<file path="config.mk">
export PLATFORM = asap7
export DESIGN_NAME = mygo_chan_sum_consumer
export DESIGN_NICKNAME = d
export VERILOG_FILES = /design/src/rtl/mygo_chan_pkg.sv /design/src/rtl/mygo_chan_sum_consumer.sv
export SDC_FILE = /design/constraint.sdc
export NUM_CORES = 1
export LEC_CHECK = 0
export ABC_AREA = 1
export BUFFER_PORTS_ARGS = -buffer_cell BUFx2_ASAP7_75t_R
export CAP_MARGIN = 20
export CELL_PAD_IN_SITES_DETAIL_PLACEMENT = 0
export CELL_PAD_IN_SITES_GLOBAL_PLACEMENT = 2
export CORE_MARGIN = 0.5
export CORE_UTILIZATION = 40
export CORNER = TC
export CTS_CLUSTER_DIAMETER = 15
export DETAILED_ROUTE_END_ITERATION = 8
export PLACE_DENSITY = 0.9
export SKIP_LAST_GASP = 1
export SLEW_MARGIN = 20
export SYNTH_ARGS = -nofsm -noshare
export SYNTH_HDL_FRONTEND = slang
export SYNTH_SLANG_ARGS = --single-unit
</file>
<file path="constraint.sdc">
# times in ps, capacitances in fF
create_clock -name clk -period 346 [get_ports clk]
set_input_delay 69.2 -clock clk [delete_from_list [all_inputs] [get_ports clk]]
set_output_delay 69.2 -clock clk [all_outputs]
set_load 2 [all_outputs]
</file>
<file path="src/rtl/mygo_chan_pkg.sv">
// mygo_chan_pkg: shared types and constants for the mygo channel runtime blocks
package mygo_chan_pkg;
  localparam int MYGO_CHAN_WIDTH = 32;
  typedef enum logic [2:0] {
    INIT  = 3'd0,
    CHECK = 3'd1,
    RECV  = 3'd2,
    SEND  = 3'd3,
    DONE  = 3'd4
  } cons_state_t;
endpackage

</file>
<file path="src/rtl/mygo_chan_sum_consumer.sv">
// mygo_chan_sum_consumer: reads COUNT words from a valid/ready channel and sends their wrapping sum once
module mygo_chan_sum_consumer
  import mygo_chan_pkg::*;
#(
  parameter int          WIDTH  = MYGO_CHAN_WIDTH,
  parameter int unsigned COUNT  = 4,
  parameter bit          REPEAT = 1'b0
) (
  input  logic             clk,
  input  logic             rst,
  input  logic [WIDTH-1:0] in_data,
  input  logic             in_valid,
  output logic             in_ready,
  output logic [WIDTH-1:0] out_data,
  output logic             out_valid,
  input  logic             out_ready,
  output logic             done
);
  cons_state_t      state, state_nx;
  logic [WIDTH-1:0] sum;
  logic [31:0]      idx;
  logic             take;
  assign take = (state == RECV) && in_valid;
  // next-state decode; unrecognised encodings fall back to INIT
  always_comb begin
    state_nx = INIT;
    case (state)
      INIT:    state_nx = CHECK;
      CHECK:   state_nx = (idx < COUNT) ? RECV : SEND;
      RECV:    state_nx = in_valid ? CHECK : RECV;
      SEND:    state_nx = out_ready ? (REPEAT ? INIT : DONE) : SEND;
      DONE:    state_nx = DONE;
      default: state_nx = INIT;
    endcase
  end
  // state register, wrapping accumulator and accepted-word index
  always_ff @(posedge clk or posedge rst) begin
    if (rst) begin
      state <= INIT;
      sum   <= '0;
      idx   <= '0;
    end else begin
      state <= state_nx;
      sum   <= (state == INIT) ? '0 : take ? sum + in_data : sum;
      idx   <= (state == INIT) ? '0 : take ? idx + 32'd1 : idx;
    end
  end
  assign in_ready  = state == RECV;
  assign out_valid = state == SEND;
  assign done      = state == DONE;
  assign out_data  = sum;
endmodule
</file>
<file path="asap7_excerpts/config.mk">
# Some lines of asap7/config.mk
# The design's config.mk overrides what is set with ?=.
export DONT_USE_CELLS          = *x1p*_ASAP7* *xp*_ASAP7*
export DONT_USE_CELLS          += SDF* ICG*
export IO_PLACER_H             ?= M4
export IO_PLACER_V             ?= M5
export PLACE_DENSITY ?= 0.60
export MIN_ROUTING_LAYER       ?= M2
export MIN_CLK_ROUTING_LAYER   ?= M4
export MAX_ROUTING_LAYER       ?= M7
</file>
<file path="asap7_excerpts/tech.lef">
# Some lines of asap7/lef/asap7_tech_1x_201209.lef
LAYER M1
  TYPE ROUTING ;
  DIRECTION VERTICAL ;
  PITCH 0.036 ;
  WIDTH 0.018 ;
END M1
LAYER M2
  TYPE ROUTING ;
  DIRECTION HORIZONTAL ;
  WIDTH 0.018 ;
  PITCH 0.045 0.036 ;
END M2
LAYER M3
  TYPE ROUTING ;
  DIRECTION VERTICAL ;
  PITCH 0.036 ;
  WIDTH 0.018 ;
END M3
LAYER M4
  TYPE ROUTING ;
  DIRECTION HORIZONTAL ;
  PITCH 0.048 ;
  WIDTH 0.024 ;
END M4
LAYER M5
  TYPE ROUTING ;
  DIRECTION VERTICAL ;
  PITCH 0.048 ;
  WIDTH 0.024 ;
END M5
LAYER M6
  TYPE ROUTING ;
  DIRECTION HORIZONTAL ;
  PITCH 0.064 ;
  WIDTH 0.032 ;
END M6
LAYER M7
  TYPE ROUTING ;
  DIRECTION VERTICAL ;
  PITCH 0.064 ;
  WIDTH 0.032 ;
  TYPE ROUTING ;
  DIRECTION VERTICAL ;
END M7
# Some lines of asap7/lef/asap7sc7p5t_28_R_1x_220121a.lef
SITE asap7sc7p5t
  CLASS CORE ;
  SIZE 0.054 BY 0.270 ;
END asap7sc7p5t
</file>
<file path="asap7_excerpts/setRC.tcl">
# Some lines of asap7/setRC.tcl
# kohm/um and fF/um, for estimates until the routed wires are extracted.
set_layer_rc -layer M2 -resistance 4.62311E-02 -capacitance 1.84542E-01
set_layer_rc -layer M3 -resistance 3.63251E-02 -capacitance 1.53955E-01
set_layer_rc -layer M4 -resistance 2.03083E-02 -capacitance 1.89434E-01
set_layer_rc -layer M5 -resistance 1.93005E-02 -capacitance 1.71593E-01
set_layer_rc -layer M6 -resistance 1.18619E-02 -capacitance 1.76146E-01
set_layer_rc -layer M7 -resistance 1.25311E-02 -capacitance 1.47030E-01
set_wire_rc -signal -resistance 3.23151E-02 -capacitance 1.73323E-01
set_wire_rc -clock -resistance 5.13971E-02 -capacitance 1.44549E-01
</file>
<file path="asap7_excerpts/cells.lib">
/* Excerpt of the cell library that the flow read, with its values unchanged. Cells: for some kinds
   of gate, the type with the most instances after synthesis (run 1). It also covers part of the
   worst setup path after synthesis (run 1). Some of that path's arcs have their delay table, with
   only the index points near the path's slews and loads. Where several tables fit an arc's edges,
   the slowest sets its delay; tables that set no delay on this path are left out. Units and nominal
   conditions, the same in each file, are given once. Other cells, attributes and tables are
   omitted. */
/* asap7/lib/NLDM/asap7sc7p5t_AO_RVT_TT_nldm_211120.lib.gz */
library (asap7sc7p5t_AO_RVT_TT_nldm_211120) {
  delay_model : table_lookup;
  capacitive_load_unit (1,ff);
  leakage_power_unit : "1pW";
  time_unit : "1ps";
  voltage_unit : "1V";
  nom_temperature : 25;
  nom_voltage : 0.7;
  operating_conditions (PVT_0P7V_25C) {
    process : 1;
    temperature : 25;
    voltage : 0.7;
  }
  lu_table_template (delay_template_7x7_x1) {
    variable_1 : input_net_transition;
    variable_2 : total_output_net_capacitance;
  }
  cell (AOI21x1_ASAP7_75t_R) {
    area : 0.11664;
    leakage_power () {
      value : 126.959;
    }
    pin (Y) {
      direction : output;
      function : "(!A1 * !B) + (!A2 * !B)";
      timing () {
        related_pin : "A2";
        timing_sense : negative_unate;
        timing_type : combinational;
        cell_rise (delay_template_7x7_x1) {
          index_1 ("5, 10, 20, 40");
          index_2 ("1.44, 2.88, 5.76");
          values ( \
            "13.0825, 18.6841, 29.846", \
            "14.4887, 20.0967, 31.2791", \
            "17.1697, 22.8172, 33.9947", \
            "21.3561, 27.8388, 39.3208" \
          );
        }
      }
    }
    pin (A1) {
      direction : input;
      capacitance : 1.11252;
    }
    pin (A2) {
      direction : input;
      capacitance : 0.963289;
    }
    pin (B) {
      direction : input;
      capacitance : 1.13437;
    }
  }
}
/* asap7/lib/NLDM/asap7sc7p5t_INVBUF_RVT_TT_nldm_220122.lib.gz */
library (asap7sc7p5t_INVBUF_RVT_TT_nldm_211120) {
  lu_table_template (delay_template_7x7_x1) {
    variable_1 : input_net_transition;
    variable_2 : total_output_net_capacitance;
  }
  cell (INVx1_ASAP7_75t_R) {
    area : 0.04374;
    leakage_power () {
      value : 51.1588;
    }
    pin (Y) {
      direction : output;
      function : "!A";
      timing () {
        related_pin : "A";
        timing_sense : negative_unate;
        timing_type : combinational;
        cell_fall (delay_template_7x7_x1) {
          index_1 ("40, 80");
          index_2 ("0.72, 1.44");
          values ( \
            "13.269, 17.8226", \
            "17.3575, 23.7179" \
          );
        }
      }
    }
    pin (A) {
      direction : input;
      capacitance : 0.619928;
    }
  }
}
/* asap7/lib/NLDM/asap7sc7p5t_OA_RVT_TT_nldm_211120.lib.gz */
library (asap7sc7p5t_OA_RVT_TT_nldm_211120) {
  lu_table_template (delay_template_7x7_x1) {
    variable_1 : input_net_transition;
    variable_2 : total_output_net_capacitance;
  }
  cell (OAI21x1_ASAP7_75t_R) {
    area : 0.11664;
    leakage_power () {
      value : 140.085;
    }
    pin (Y) {
      direction : output;
      function : "(!A1 * !A2) + (!B)";
      timing () {
        related_pin : "A1";
        timing_sense : negative_unate;
        timing_type : combinational;
        cell_rise (delay_template_7x7_x1) {
          index_1 ("20, 40");
          index_2 ("2.88, 5.76");
          values ( \
            "23.7343, 34.8714", \
            "30.292, 41.7025" \
          );
        }
      }
    }
    pin (A1) {
      direction : input;
      capacitance : 1.1124;
    }
    pin (A2) {
      direction : input;
      capacitance : 0.952497;
    }
    pin (B) {
      direction : input;
      capacitance : 1.25069;
    }
  }
}
/* asap7/lib/NLDM/asap7sc7p5t_SIMPLE_RVT_TT_nldm_211120.lib.gz */
library (asap7sc7p5t_SIMPLE_RVT_TT_nldm_211120) {
  lu_table_template (delay_template_7x7_x1) {
    variable_1 : input_net_transition;
    variable_2 : total_output_net_capacitance;
  }
  cell (FAx1_ASAP7_75t_R) {
    area : 0.20412;
    pin (CON) {
      direction : output;
      function : "(!A * !B) + (!A * !CI) + (!B * !CI)";
      timing () {
        related_pin : "CI";
        timing_sense : negative_unate;
        timing_type : combinational;
        when : "(!A * B)";
        cell_rise (delay_template_7x7_x1) {
          index_1 ("20, 40");
          index_2 ("2.88, 5.76");
          values ( \
            "40.3977, 63.193", \
            "47.0042, 69.6555" \
          );
        }
      }
    }
    pin (SN) {
      direction : output;
      function : "(A * B * !CI) + (A * !B * CI) + (!A * B * CI) + (!A * !B * !CI)";
    }
    pin (A) {
      direction : input;
      capacitance : 1.82696;
    }
    pin (B) {
      direction : input;
      capacitance : 1.99671;
    }
    pin (CI) {
      direction : input;
      capacitance : 1.49446;
    }
  }
  cell (NAND2x1_ASAP7_75t_R) {
    area : 0.08748;
    leakage_power () {
      value : 91.2355;
    }
    pin (Y) {
      direction : output;
      function : "(!A) + (!B)";
    }
    pin (A) {
      direction : input;
      capacitance : 0.990183;
    }
    pin (B) {
      direction : input;
      capacitance : 0.990331;
    }
  }
  cell (NOR2x1_ASAP7_75t_R) {
    area : 0.08748;
    leakage_power () {
      value : 82.0628;
    }
    pin (Y) {
      direction : output;
      function : "(!A * !B)";
    }
    pin (A) {
      direction : input;
      capacitance : 1.00136;
    }
    pin (B) {
      direction : input;
      capacitance : 1.01718;
    }
  }
  cell (NOR3x1_ASAP7_75t_R) {
    area : 0.16038;
    pin (Y) {
      direction : output;
      function : "(!A * !B * !C)";
      timing () {
        related_pin : "C";
        timing_sense : negative_unate;
        timing_type : combinational;
        cell_fall (delay_template_7x7_x1) {
          index_1 ("20, 40, 80, 160");
          index_2 ("0.72, 1.44");
          values ( \
            "16.862, 19.4781", \
            "22.7289, 25.9402", \
            "30.9844, 35.3639", \
            "42.6988, 48.478" \
          );
        }
      }
    }
    pin (A) {
      direction : input;
      capacitance : 1.31584;
    }
    pin (B) {
      direction : input;
      capacitance : 1.27821;
    }
    pin (C) {
      direction : input;
      capacitance : 1.2352;
    }
  }
  cell (XNOR2x2_ASAP7_75t_R) {
    area : 0.16038;
    pin (Y) {
      direction : output;
      function : "(A * B) + (!A * !B)";
      timing () {
        related_pin : "B";
        timing_sense : negative_unate;
        timing_type : combinational;
        when : "!A";
        cell_fall (delay_template_7x7_x1) {
          index_1 ("20, 40");
          index_2 ("1.44, 2.88, 5.76");
          values ( \
            "38.2382, 41.883, 47.8217", \
            "42.1618, 45.8018, 51.7357" \
          );
        }
      }
    }
    pin (A) {
      direction : input;
      capacitance : 0.972655;
    }
    pin (B) {
      direction : input;
      capacitance : 0.940348;
    }
  }
}
</file>
-- Word level (Yosys, flattened, before mapping)
Cells that the tools add are included.
- register bits: 67
- bits of input ports: 36
- word-level logic and storage cells: 21
- add/subtract/negate cells: 2
- $lt $le $gt $ge: 1
- eq/ne operators: 4
- muxes and demuxes: 8
- reductions and logical operators: 3
- operator list (cell ; count):
    2-to-1 mux 32 bit ; 4
    adder 32 x 1 -> 32 bit (second input constant) ; 1
    adder 32 bit ; 1
    < comparator 32 x 3 -> 1 bit (second input constant) ; 1
    one-hot mux 3 bit (5 select lines) ; 1
    == test 3 x 2 -> 1 bit (second input constant) ; 2
    == test 3 x 1 -> 1 bit (second input constant) ; 1
    == test 3 bit (second input constant) ; 1
    logical NOT 3 bit ; 1
    2-to-1 mux 3 bit ; 1
    2-to-1 mux 2 bit ; 1
    nonzero test 2 bit ; 1
    logical AND 1 bit ; 1
    2-to-1 mux 1 bit ; 1

-- Longest topological paths before layout
Gate-level depths: netlist (run 1).
- depth after elaboration: 4
- gate-level depth with buffers: 10
- gate-level depth less buffers: 10

-- Worst setup path before layout (run 1)
Ideal clock, no wire load.
- path kind: input -> register
- start: in in_data[0]
- end: reg sum[10], in the netlist out_data[10]
- arrival time: 289.6 ps
- data required time: 318.6 ps
- setup slack: 29.0 ps
- cell stages on the path: 9
- cell sequence: INVx1 NOR2x1 FAx1 NOR3x1 OAI21x1 INVx1 AOI21x1 XNOR2x2 OAI22x1
- word-level cells in the longest chain between the ends: 3
- ends and longest elaborated chain (item ; line ; text):
    start, declared ; mygo_chan_sum_consumer.sv:11 ; input logic [WIDTH-1:0] in_data,
    adder 32 bit ; mygo_chan_sum_consumer.sv:44 ; sum <= (state == INIT) ? '0 : take ? sum + in_data : sum;
    2-to-1 mux 32 bit (2 in series) ; mygo_chan_sum_consumer.sv:44 ;
    end signal, assigned ; mygo_chan_sum_consumer.sv:44 ;
    end, declared ; mygo_chan_sum_consumer.sv:20 ; logic [WIDTH-1:0] sum;
Every way passes these cells. The select of a mux whose other input is x is not followed.
A chain may end at the register's enable or synchronous reset.

-- Worst setup path in the final report (run 1)
- start: reg sum[0], in the netlist out_data[0]
- end: reg sum[10], in the netlist out_data[10]
- word-level cells in the longest chain between the ends: 3
- ends and longest elaborated chain (item ; line):
    adder 32 bit ; mygo_chan_sum_consumer.sv:44
    2-to-1 mux 32 bit (2 in series) ; mygo_chan_sum_consumer.sv:44
Every way passes these cells. The select of a mux whose other input is x is not followed.

-- Use of the excerpt's cells after synthesis (run 1)
- cells by type (library cell ; count ; area (µm²)):
    NAND2x1 ; 105 ; 9.185
    INVx1 ; 94 ; 4.112
    NOR2x1 ; 86 ; 7.523
    OAI21x1 ; 82 ; 9.564
    AOI21x1 ; 74 ; 8.631
    XNOR2x2 ; 8 ; 1.283
    NOR3x1 ; 3 ; 0.481
    FAx1 ; 1 ; 0.204
    types not in the excerpt (35) ; 320 ; 53.786
    total ; 773 ; 94.770

-- Slew, load and delay along the worst setup path after synthesis (run 1)
Ideal clock, no wire load.
- path kind: input -> register
- input arrival: 69.2 ps
- arcs (library cell ; timing arc ; transitions ; input slew (ps) ; fanout ; load capacitance (fF) ; arc delay (ps) ; arrival at the output (ps)):
    INVx1 ; A->Y ; fall->rise ; 0.0 ; 2 ; 1.99 ; 10.3 ; 79.5
    NOR2x1 ; B->Y ; rise->fall ; 19.3 ; 2 ; 2.11 ; 17.0 ; 96.4
    FAx1 ; CI->CON ; fall->rise ; 25.6 ; 3 ; 3.13 ; 44.3 ; 140.7
    NOR3x1 ; C->Y ; rise->fall ; 73.5 ; 1 ; 1.10 ; 31.8 ; 172.6
    OAI21x1 ; A1->Y ; fall->rise ; 30.9 ; 3 ; 3.51 ; 29.8 ; 202.3
    INVx1 ; A->Y ; rise->fall ; 40.8 ; 1 ; 0.96 ; 14.9 ; 217.2
    AOI21x1 ; A2->Y ; fall->rise ; 16.2 ; 3 ; 2.85 ; 21.6 ; 238.9
    XNOR2x2 ; B->Y ; rise->fall ; 32.0 ; 1 ; 1.07 ; 39.7 ; 278.5
    OAI22x1 ; A1->Y ; fall->rise ; 10.8 ; 1 ; 0.56 ; 11.1 ; 289.6
- arrival time: 289.6 ps
- data required time: 318.6 ps
- setup slack: 29.0 ps

==> flow_metrics.env, run 1 <==
export IMPL_status="finished, final reports clean"
export IMPL_ir_drop_v=0.00289
export IMPL_dieArea_um2=269
export IMPL_cts_buffers=9
export IMPL_vias_per_cell=6.58
export IMPL_fin_setup_tns_ps=0
export IMPL_p_total_mw=1.12
export IMPL_dpl_cell_count=1022
export IMPL_busiest_layer="M2"
export IMPL_clockBufferDepth=2
export IMPL_synthTopCellsByArea="DFFASRHQNx1 (27%), OAI21x1 (10%), NAND2x1 (9.7%), AOI21x1 (9.1%), NOR2x1 (7.9%)"
export IMPL_hold_viol_final=0
export IMPL_cpPeakStageDelay_ps=72
export IMPL_route_vias_total=6832
export IMPL_grt_pass1_vias=6415
export IMPL_ant_nets=0
export IMPL_cts_setup_buffers=0
export IMPL_grt_total_usage=0.0939
export IMPL_pin_count=71
export IMPL_numClockSinks=67
export IMPL_hold_buffers=0
export IMPL_drt_wl_total_mm=1.99
export IMPL_power_density_nw_per_um2=10300
export IMPL_die_w_um=16.4
export IMPL_clk_pin_slew_ps=29
export IMPL_grt_pass1_wl_mm=3.16
export IMPL_m3WireLength_mm=1.03
export IMPL_synth_comb_area_leader="simple AND/OR/NAND/NOR gates"
export IMPL_max_cap_viol_count=0
export IMPL_rsz0062_at_grt="no"
export IMPL_synth_warnings=1
export IMPL_post_route_min_period_ps=323
export IMPL_m2_length_um=823
export IMPL_start_kind="flip-flop"
export IMPL_grt_overflow_total=0
export IMPL_core_um2=232
export IMPL_gp_congestion=0.554
export IMPL_synthArstFlopShare=1.00
export IMPL_drt_iter0_drc=98
export IMPL_wl_per_cell_um=1.92
export IMPL_grt_max_degree=44
export IMPL_ys_seq_elements=67
export IMPL_finalNonFillerCells=1038
export IMPL_timing_fmax_mhz=3100
export IMPL_synth_fa_ha_area_frac=0.00215
export IMPL_cts_root_buf="BUFx4"
export IMPL_cts_tree="done"
export IMPL_start_util=0.409
export IMPL_m4_usage=0.0174
export IMPL_drive_gt1_frac=0.281
export IMPL_route_detailed_drc=0
export IMPL_synth_compound_gate_area_share=0.247
export IMPL_cts_repair_resized=0
export IMPL_yosys_cell_count_top_type="NAND2x1"
export IMPL_use_m3=0.197
export IMPL_diodes=0
export IMPL_maxSlewHeadroom=0.618
export IMPL_final_nets=958
export IMPL_placementRows=56
export IMPL_syn_instance_count=773
export IMPL_post_route_period_util=0.933
export IMPL_synth_top_area_cell="DFFASRHQNx1"
export IMPL_fin_util=0.467
export IMPL_end_kind="flip-flop"
export IMPL_ys_types=43
export IMPL_maxSlewViolCount=0
export IMPL_synth_simple_area_share=0.322
export IMPL_setup_viol=0
export IMPL_hold_path_class="primary input to flip-flop"
export IMPL_crit_type="flip-flop to flip-flop"
export IMPL_cp_max_fo=3
export IMPL_crit_path_cell_trace="NOR2x1 > FAx1 > NOR3x1 > OAI21x1 > INVx1 > AOI21x1 > XNOR2x2 > OAI22x1"
export IMPL_die_h_um=16.4
export IMPL_insertion_delay_ps=66
export IMPL_fin_worst_skew_ps=6.27
export IMPL_critPathSlowestCell="DFFASRHQNx1"
export IMPL_cp_required_ps=393
export IMPL_syn_avg_cell_area_um2=0.123
export IMPL_leakagePower_nw=81.2
export IMPL_synth_xor_area_frac=0.0832
export IMPL_synth_ff_type="DFFASRHQNx1"
export IMPL_netlist_area_um2=94.8
export IMPL_io_buffers=70
export IMPL_wl_m4_um=101
export IMPL_crit_arrival_ps=370
export IMPL_firstDrtPassIters=3
export IMPL_h_tree_depth=3
export IMPL_syn_to_final_growth_pct=14.4
export IMPL_yosysSeqAreaShare=0.268
export IMPL_synth_top_area_share=0.268
export IMPL_worst_pin_slew_ps=122
export IMPL_m2_usage=0.224
export IMPL_hpwl_mm=1.61
export IMPL_synthTopCellsByCount="NAND2x1 (105), INVx1 (94), NOR2x1 (86), OAI21x1 (82), AOI21x1 (74)"
==> cells by family after synthesis <==
family,Yosys count
compound gates,200
fa+ha+maj,1
other cells,1
buf+inv,143
xor+xnor,49
flops,67
simple gates,312
==> metrics by stage <==
stage	hold WS, ps	setup WS (ps)	instance area, um2
floorplan	64.1	29.0	97.7
global placement	66.7	-4.82	106
detailed placement	67.4	-6.39	106
CTS	18.1	19.0	108
global route	14.2	4.86	108
finish	19.7	23.3	108
==> state kept, by name, indices dropped and copies added, names as in the netlist <==
register	flops
idx	32
state	3
out_data	32
==> cell type report <==
class	instances	area [um2]
inverter	127	6.08
tie	67	2.93
multi-input combinational	562	62.0
timing repair buffer	87	6.65
clock inverter	7	1.14
sequential	67	25.4
fill	1330	124
clock buffer	9	0.919
tap	112	3.27
==> worst max-delay path: cells and delay by family (launching register included) <==
| family | cells | cell delay, ps |
|---|---|---|
| DFF | 1 | 72 |
| AOI/OAI and AO/OA | 3 | 66 |
| xor gates and xnor gates | 1 | 40 |
| and+or+nand+nor | 2 | 59 |
| buffers and inverters | 1 | 16 |
| adders and majority gates | 1 | 48 |
==> metal layers <==
layer / up-vias / part of all wire
M7: - / 0
M6: 0 / 0
M5: 0 / 0.020
M4: 57 / 0.051
M3: 222 / 0.52
M2: 3841 / 0.41
M1: 2712 / -
==> worst paths after layout <==
check,cells after the start,startpoint,to,slack (ps)
worst max-delay path,8,out_data[0],out_data[10],23
worst min-delay path,2,out_ready,state[2],20
worst max register to register,8,out_data[0],out_data[10],23
worst min register to register,1,out_data[10],out_data[10],66
max in group asynchronous,3,rst,out_data[26],221
min in group asynchronous,2,rst,idx[20],23
==> report_power, final <==
part	switching [mW]	leakage, nW	total (mW)	internal (mW)
Combinational	0.455	69.4	0.711	0.256
Sequential	0.0390	9.81	0.238	0.199
Clock	0.108	1.97	0.167	0.0598
==> cells in the final DEF, fill, tap and decap left out, types with 4 or more instances in the layout <==
cell type,instances
AOI21x1,74
OAI21x1,82
AO21x1,14
AND2x2,22
NAND2x2,13
AND4x1,11
BUFx4,9
BUFx2,70
XOR2x2,39
NOR2x1,86
NOR2x2,21
OA21x2,5
AO32x1,6
AND3x1,26
BUFx3,16
NAND2x1,105
TIEHIx1,67
DFFASRHQNx1,67
AND2x4,4
INVx2,32
XNOR2x2,8
NAND3x1,5
OAI22x1,6
INVx1,93
OR3x1,7
OA211x2,4
No activity file was read; power rests on OpenSTA's default activity.
==> inputs of run 2 (changes only) <==
--- a/config.mk
+++ b/config.mk
@@ -5,7 +5,6 @@
 export SDC_FILE = /design/constraint.sdc
 export NUM_CORES = 1
 export LEC_CHECK = 0
-export ABC_AREA = 1
 export BUFFER_PORTS_ARGS = -buffer_cell BUFx2_ASAP7_75t_R
 export CAP_MARGIN = 20
 export CELL_PAD_IN_SITES_DETAIL_PLACEMENT = 0
@@ -15,7 +14,7 @@
 export CORNER = TC
 export CTS_CLUSTER_DIAMETER = 15
 export DETAILED_ROUTE_END_ITERATION = 8
-export PLACE_DENSITY = 0.9
+export PLACE_DENSITY = 0.89
 export SKIP_LAST_GASP = 1
 export SLEW_MARGIN = 20
 export SYNTH_ARGS = -nofsm -noshare
==> flow_metrics.env, run 2 <==
export IMPL_clockBufferDepth=2
export IMPL_violations="setup timing"
export IMPL_synth_compound_gate_area_share=0.221
export IMPL_grt_pass1_wl_mm=3.11
export IMPL_timing_fmax_mhz=2330
export IMPL_cts_buffers=9
export IMPL_rsz0062_at_grt="yes"
export IMPL_cp_required_ps=393
export IMPL_worst_pin_slew_ps=153
export IMPL_cp_max_fo=3
export IMPL_hold_path_class="primary input to flip-flop"
export IMPL_grt_total_usage=0.104
export IMPL_status="finished, violations left"
export IMPL_leakagePower_nw=99.5
export IMPL_power_density_nw_per_um2=15600
export IMPL_drive_gt1_frac=0.536
export IMPL_maxSlewViolCount=0
export IMPL_route_vias_total=7042
export IMPL_cts_tree="done"
export IMPL_post_route_min_period_ps=430
export IMPL_synth_comb_area_leader="simple AND/OR/NAND/NOR gates"
export IMPL_grt_max_degree=68
export IMPL_numClockSinks=67
export IMPL_pin_count=71
export IMPL_synthArstFlopShare=1.00
export IMPL_hold_buffers=0
export IMPL_fin_setup_tns_ps=-1136
export IMPL_crit_cells=13
export IMPL_drt_iter0_drc=128
export IMPL_critPathSlowestCell="DFFASRHQNx1"
export IMPL_netlist_area_um2=81.3
export IMPL_placementRows=52
export IMPL_hold_viol_final=0
export IMPL_clk_pin_slew_ps=26
export IMPL_syn_instance_count=611
export IMPL_maxSlewHeadroom=0.523
export IMPL_ant_nets=0
export IMPL_drt_wl_total_mm=1.93
export IMPL_grt_pass1_vias=6764
export IMPL_syn_avg_cell_area_um2=0.133
export IMPL_synth_ff_type="DFFASRHQNx1"
export IMPL_insertion_delay_ps=66
export IMPL_vias_per_cell=6.79
export IMPL_start_util=0.408
export IMPL_hpwl_mm=1.47
export IMPL_end_kind="flip-flop"
export IMPL_timing_final_ws_setup_ps=-83.7
export IMPL_regArea_um2=25.4
export IMPL_whs_ps=22.1
export IMPL_route_detailed_drc=0
export IMPL_synth_fa_ha_area_frac=0.0235
export IMPL_setup_viol=35
export IMPL_h_tree_depth=3
export IMPL_dieArea_um2=233
export IMPL_start_kind="flip-flop"
export IMPL_cp_top_family="compound AO/OA/AOI/OAI gates"
export IMPL_design_area_um2=110
export IMPL_syn_to_final_growth_pct=35.5
export IMPL_max_cap_viol_count=0
export IMPL_io_buffers=70
export IMPL_yosysSeqAreaShare=0.312
export IMPL_synthTopCellsByArea="DFFASRHQNx1 (31%), XNOR2x2 (9.5%), AND2x2 (7.1%), OAI21x1 (4.4%), AND3x1 (4.4%)"
export IMPL_ys_seq_elements=67
export IMPL_synthTopCellsByCount="DFFASRHQNx1 (67), AND2x2 (66), INVx1 (56), XNOR2x2 (48), AND3x1 (41)"
export IMPL_ir_drop_v=0.00376
export IMPL_gp_congestion=0.581
export IMPL_post_dp_cell_area_um2=106
export IMPL_finalNonFillerCells=1037
export IMPL_multi_input_area_um2=52.2
export IMPL_synth_simple_area_share=0.260
export IMPL_cpPeakStageDelay_ps=69
export IMPL_post_route_period_util=1.24
export IMPL_core_um2=199
export IMPL_cts_root_buf="BUFx4"
export IMPL_r2r_cells=13
export IMPL_critPathBufInv=2
export IMPL_synth_top_area_share=0.312
export IMPL_ys_types=40
export IMPL_synth_warnings=1
export IMPL_mostFrequentLayoutCell="BUFx3"
export IMPL_layout_common_cells="BUFx3 (176), BUFx2 (70), DFFASRHQNx1 (67), TIEHIx1 (67), AND2x2 (64)"
export IMPL_die_h_um=15.3
export IMPL_place_ws_ps=-95.4
export IMPL_fin_util=0.552
export IMPL_fillers=1104
export IMPL_synth_top_area_cell="DFFASRHQNx1"
export IMPL_min_path_cells=2
export IMPL_crit_type="flip-flop to flip-flop"
export IMPL_wl_per_cell_um=1.86
export IMPL_die_w_um=15.3
export IMPL_grt_overflow_total=0
export IMPL_p_total_mw=1.72
export IMPL_firstDrtPassIters=4
export IMPL_crit_path_cell_trace="INVx2 > AND2x4 > FAx1 > INVx1 > OA211x2 > OA31x2 > OR2x2 > AO21x1 > AO32x1 > AO32x1 > XOR2x2 > OA211x2 > AOI21x1"
export IMPL_fin_worst_skew_ps=4.78
export IMPL_dpl_cell_count=1002
export IMPL_final_nets=965
export IMPL_crit_arrival_ps=477
export IMPL_diodes=0
export IMPL_synth_xor_area_frac=0.136
export IMPL_yosys_cell_count_top_type="DFFASRHQNx1"
## run 2: logic make-up after synthesis
kind of cell | Yosys count
other | 1
adders and majority gates | 14
DFF | 67
and+or+nand+nor | 230
buffers and inverters | 73
AOI/OAI and AO/OA | 157
xor gates and xnor gates | 69
## run 2: area by class of cell
type | instances | share of cell area
Multi-Input combinational cell | 470 | 0.474
Sequential cell | 67 | 0.231
Timing Repair Buffer | 257 | 0.201
Tap cell | 104 | 0.0275
Tie cell | 67 | 0.0266
Inverter | 56 | 0.0236
Clock buffer | 12 | 0.0136
Clock inverter | 4 | 0.00331
## run 2: timing repair
| item | CTS | global route |
|---|---|---|
| pin swaps | 35 | 29 |
| gates cloned | 0 | 0 |
| gates resized for setup | 5 | 2 |
| setup endpoints to repair | 35 | 35 |
| setup buffers | 13 | 11 |
| hold endpoints to repair | 0 | 0 |
## run 2: worst register-to-register path, stage delays in order (launching register included)
cell	delay, ps
DFFASRHQNx1	69
INVx2	13
AND2x4	20
FAx1	27
INVx1	20
OA211x2	42
OA31x2	30
OR2x2	27
AO21x1	23
AO32x1	33
AO32x1	33
XOR2x2	30
OA211x2	34
AOI21x1	13
## run 2: worst paths after layout
path / from / end / slack (ps)
max: out_data[0] / out_data[18] / -84
min: out_ready / state[2] / 22
max reg2reg: out_data[0] / out_data[18] / -84
min reg2reg: out_data[31] / out_data[31] / 62
max in group asynchronous: rst / out_data[28] / 267
min in group asynchronous: rst / out_data[1] / 34
## run 2: layer usage
metal  part of all wire  up-vias  track usage  routed length (um)
M1                    -     2711            -                   -
M2                 0.39     3933        0.236                 747
M3                 0.52      344        0.219                 993
M4                0.075       54       0.0211                 145
M5                0.021        0       0.0257                  40
M6                    0        0            0                   0
M7                    0        -            0                   0
## run 2: where the power goes
part | internal (mW) | total [mW] | switching [mW] | leakage, nW
Combinational | 0.670 | 1.24 | 0.568 | 87.1
Clock | 0.0866 | 0.181 | 0.0940 | 2.36
Sequential | 0.248 | 0.304 | 0.0562 | 10.0
==> inputs of run 3 (changes only) <==
--- a/config.mk
+++ b/config.mk
@@ -15,6 +15,7 @@
 export CTS_CLUSTER_DIAMETER = 15
 export DETAILED_ROUTE_END_ITERATION = 8
 export PLACE_DENSITY = 0.89
+export REMOVE_ABC_BUFFERS = 1
 export SKIP_LAST_GASP = 1
 export SLEW_MARGIN = 20
 export SYNTH_ARGS = -nofsm -noshare
==> flow_metrics.env, run 3 (synthesized netlist as in run 2, its figures left out) <==
export IMPL_crit_arrival_ps=474
export IMPL_multi_input_area_um2=52.1
export IMPL_die_w_um=15.3
export IMPL_worst_pin_slew_ps=98.4
export IMPL_core_um2=199
export IMPL_start_util=0.408
export IMPL_drt_iter0_drc=125
export IMPL_dieArea_um2=233
export IMPL_finalNonFillerCells=1046
export IMPL_final_nets=975
export IMPL_h_tree_depth=3
export IMPL_dpl_cell_count=1011
export IMPL_ant_nets=0
export IMPL_status="finished, violations left"
export IMPL_post_route_min_period_ps=428
export IMPL_rr_endpoint="out_data[18]"
export IMPL_cp_required_ps=392
export IMPL_post_route_period_util=1.24
export IMPL_die_h_um=15.3
export IMPL_max_cap_viol_count=0
export IMPL_hold_viol_final=0
export IMPL_drt_wl_total_mm=1.92
export IMPL_numClockSinks=67
export IMPL_route_vias_total=6996
export IMPL_crit_type="flip-flop to flip-flop"
export IMPL_rsz0062_at_grt="yes"
export IMPL_wl_per_cell_um=1.83
export IMPL_violations="setup timing"
export IMPL_gp_congestion=0.565
export IMPL_timing_fmax_mhz=2340
export IMPL_grt_pass1_wl_mm=3.11
export IMPL_maxSlewHeadroom=0.693
export IMPL_clk_pin_slew_ps=23
export IMPL_regArea_um2=25.4
export IMPL_p_total_mw=1.72
export IMPL_cts_buffers=9
export IMPL_cts_tree="done"
export IMPL_cp_max_fo=3
export IMPL_ir_drop_v=0.00449
export IMPL_grt_max_degree=34
export IMPL_r2r_setup_slack_ps=-82
export IMPL_post_dp_cell_area_um2=107
export IMPL_fin_setup_tns_ps=-1006
export IMPL_diodes=0
export IMPL_hpwl_mm=1.49
export IMPL_power_density_nw_per_um2=15600
export IMPL_design_area_um2=110
export IMPL_crit_path_cell_trace="INVx1 > AND2x2 > FAx1 > INVx1 > OA211x2 > OA31x2 > OR2x2 > AO21x1 > AO32x1 > AO32x1 > XOR2x2 > OA211x2 > AOI21x1"
export IMPL_pin_count=71
export IMPL_grt_overflow_total=0
export IMPL_clockBufferDepth=2
export IMPL_fin_worst_skew_ps=4.30
export IMPL_r2r_cells=13
export IMPL_syn_to_final_growth_pct=35.8
export IMPL_end_kind="flip-flop"
export IMPL_fillers=1101
export IMPL_layout_common_cells="BUFx3 (191), BUFx2 (71), DFFASRHQNx1 (67), TIEHIx1 (67), AND2x2 (66)"
export IMPL_setup_viol=30
export IMPL_grt_pass1_vias=6659
export IMPL_hold_path_class="primary input to async pin"
export IMPL_timing_final_ws_setup_ps=-81.9
export IMPL_crit_start="out_data[0]"
export IMPL_leakagePower_nw=99.8
export IMPL_critPathSlowestCell="DFFASRHQNx1"
export IMPL_vias_per_cell=6.69
export IMPL_placementRows=52
export IMPL_mostFrequentLayoutCell="BUFx3"
export IMPL_reg2reg_from="out_data[0]"
export IMPL_fin_util=0.554
export IMPL_place_ws_ps=-97.7
export IMPL_maxSlewViolCount=0
export IMPL_grt_total_usage=0.104
export IMPL_io_buffers=70
export IMPL_whs_ps=22.5
export IMPL_firstDrtPassIters=3
export IMPL_drive_gt1_frac=0.532
export IMPL_start_kind="flip-flop"
export IMPL_cpPeakStageDelay_ps=62
export IMPL_route_detailed_drc=0
export IMPL_cts_root_buf="BUFx4"
export IMPL_insertion_delay_ps=64
-- run 3: cell count changes in the layout (fill, tap and decap cells not counted), sizes merged --
cell  change
BUF      +11
INV       -2
-- run 3: how the worst max path moves through the flow --
stage	to	slack, ps	cells after the start
floorplan	idx[21]	-194	10
global placement	out_data[18]	-93	13
detailed placement	out_data[18]	-98	13
CTS	out_data[18]	-82	13
global route	out_data[18]	-98	13
finish	out_data[18]	-82	13
-- run 3: what timing repair did --
action | 4_1_cts | 5_1_grt
setup endpoints to repair | 32 | 35
pin swaps | 66 | 36
resized for setup | 7 | 0
hold buffers | 0 | 0
hold endpoints to repair | 0 | 0
setup buffers | 17 | 10
-- run 3: area by class of cell --
| cell class | instances | area share |
|---|---|---|
| clock buffers | 13 | 0.0145 |
| clock inverters | 2 | 0.00172 |
| repair buffers | 267 | 0.205 |
| tie cells | 67 | 0.0265 |
| flip-flops and latches | 67 | 0.230 |
| inverters | 56 | 0.0226 |
| well taps | 104 | 0.0275 |
| multi-input cells | 470 | 0.472 |
-- run 3: power by group --
part / switching (mW) / internal (mW)
registers: 0.0525 / 0.248
clock network: 0.0885 / 0.0888
logic: 0.570 / 0.670
total: 0.711 / 1.01
-- run 3: per-layer routing --
layer	routed length, um	global-route usage	up-vias
M7	0	0	-
M6	0	0	0
M5	45	0.0286	0
M4	132	0.0132	49
M3	982	0.220	317
M2	754	0.239	3900
M1	-	-	2730
-- run 3: critical path, delay by kind of cell, from the launching register on --
family | cells | cell delay [ps]
AOI/OAI and AO/OA | 7 | 206
xor gates and xnor gates | 1 | 29
adders and majority gates | 1 | 28
buffers and inverters | 2 | 34
DFF | 1 | 62
and+or+nand+nor | 2 | 50
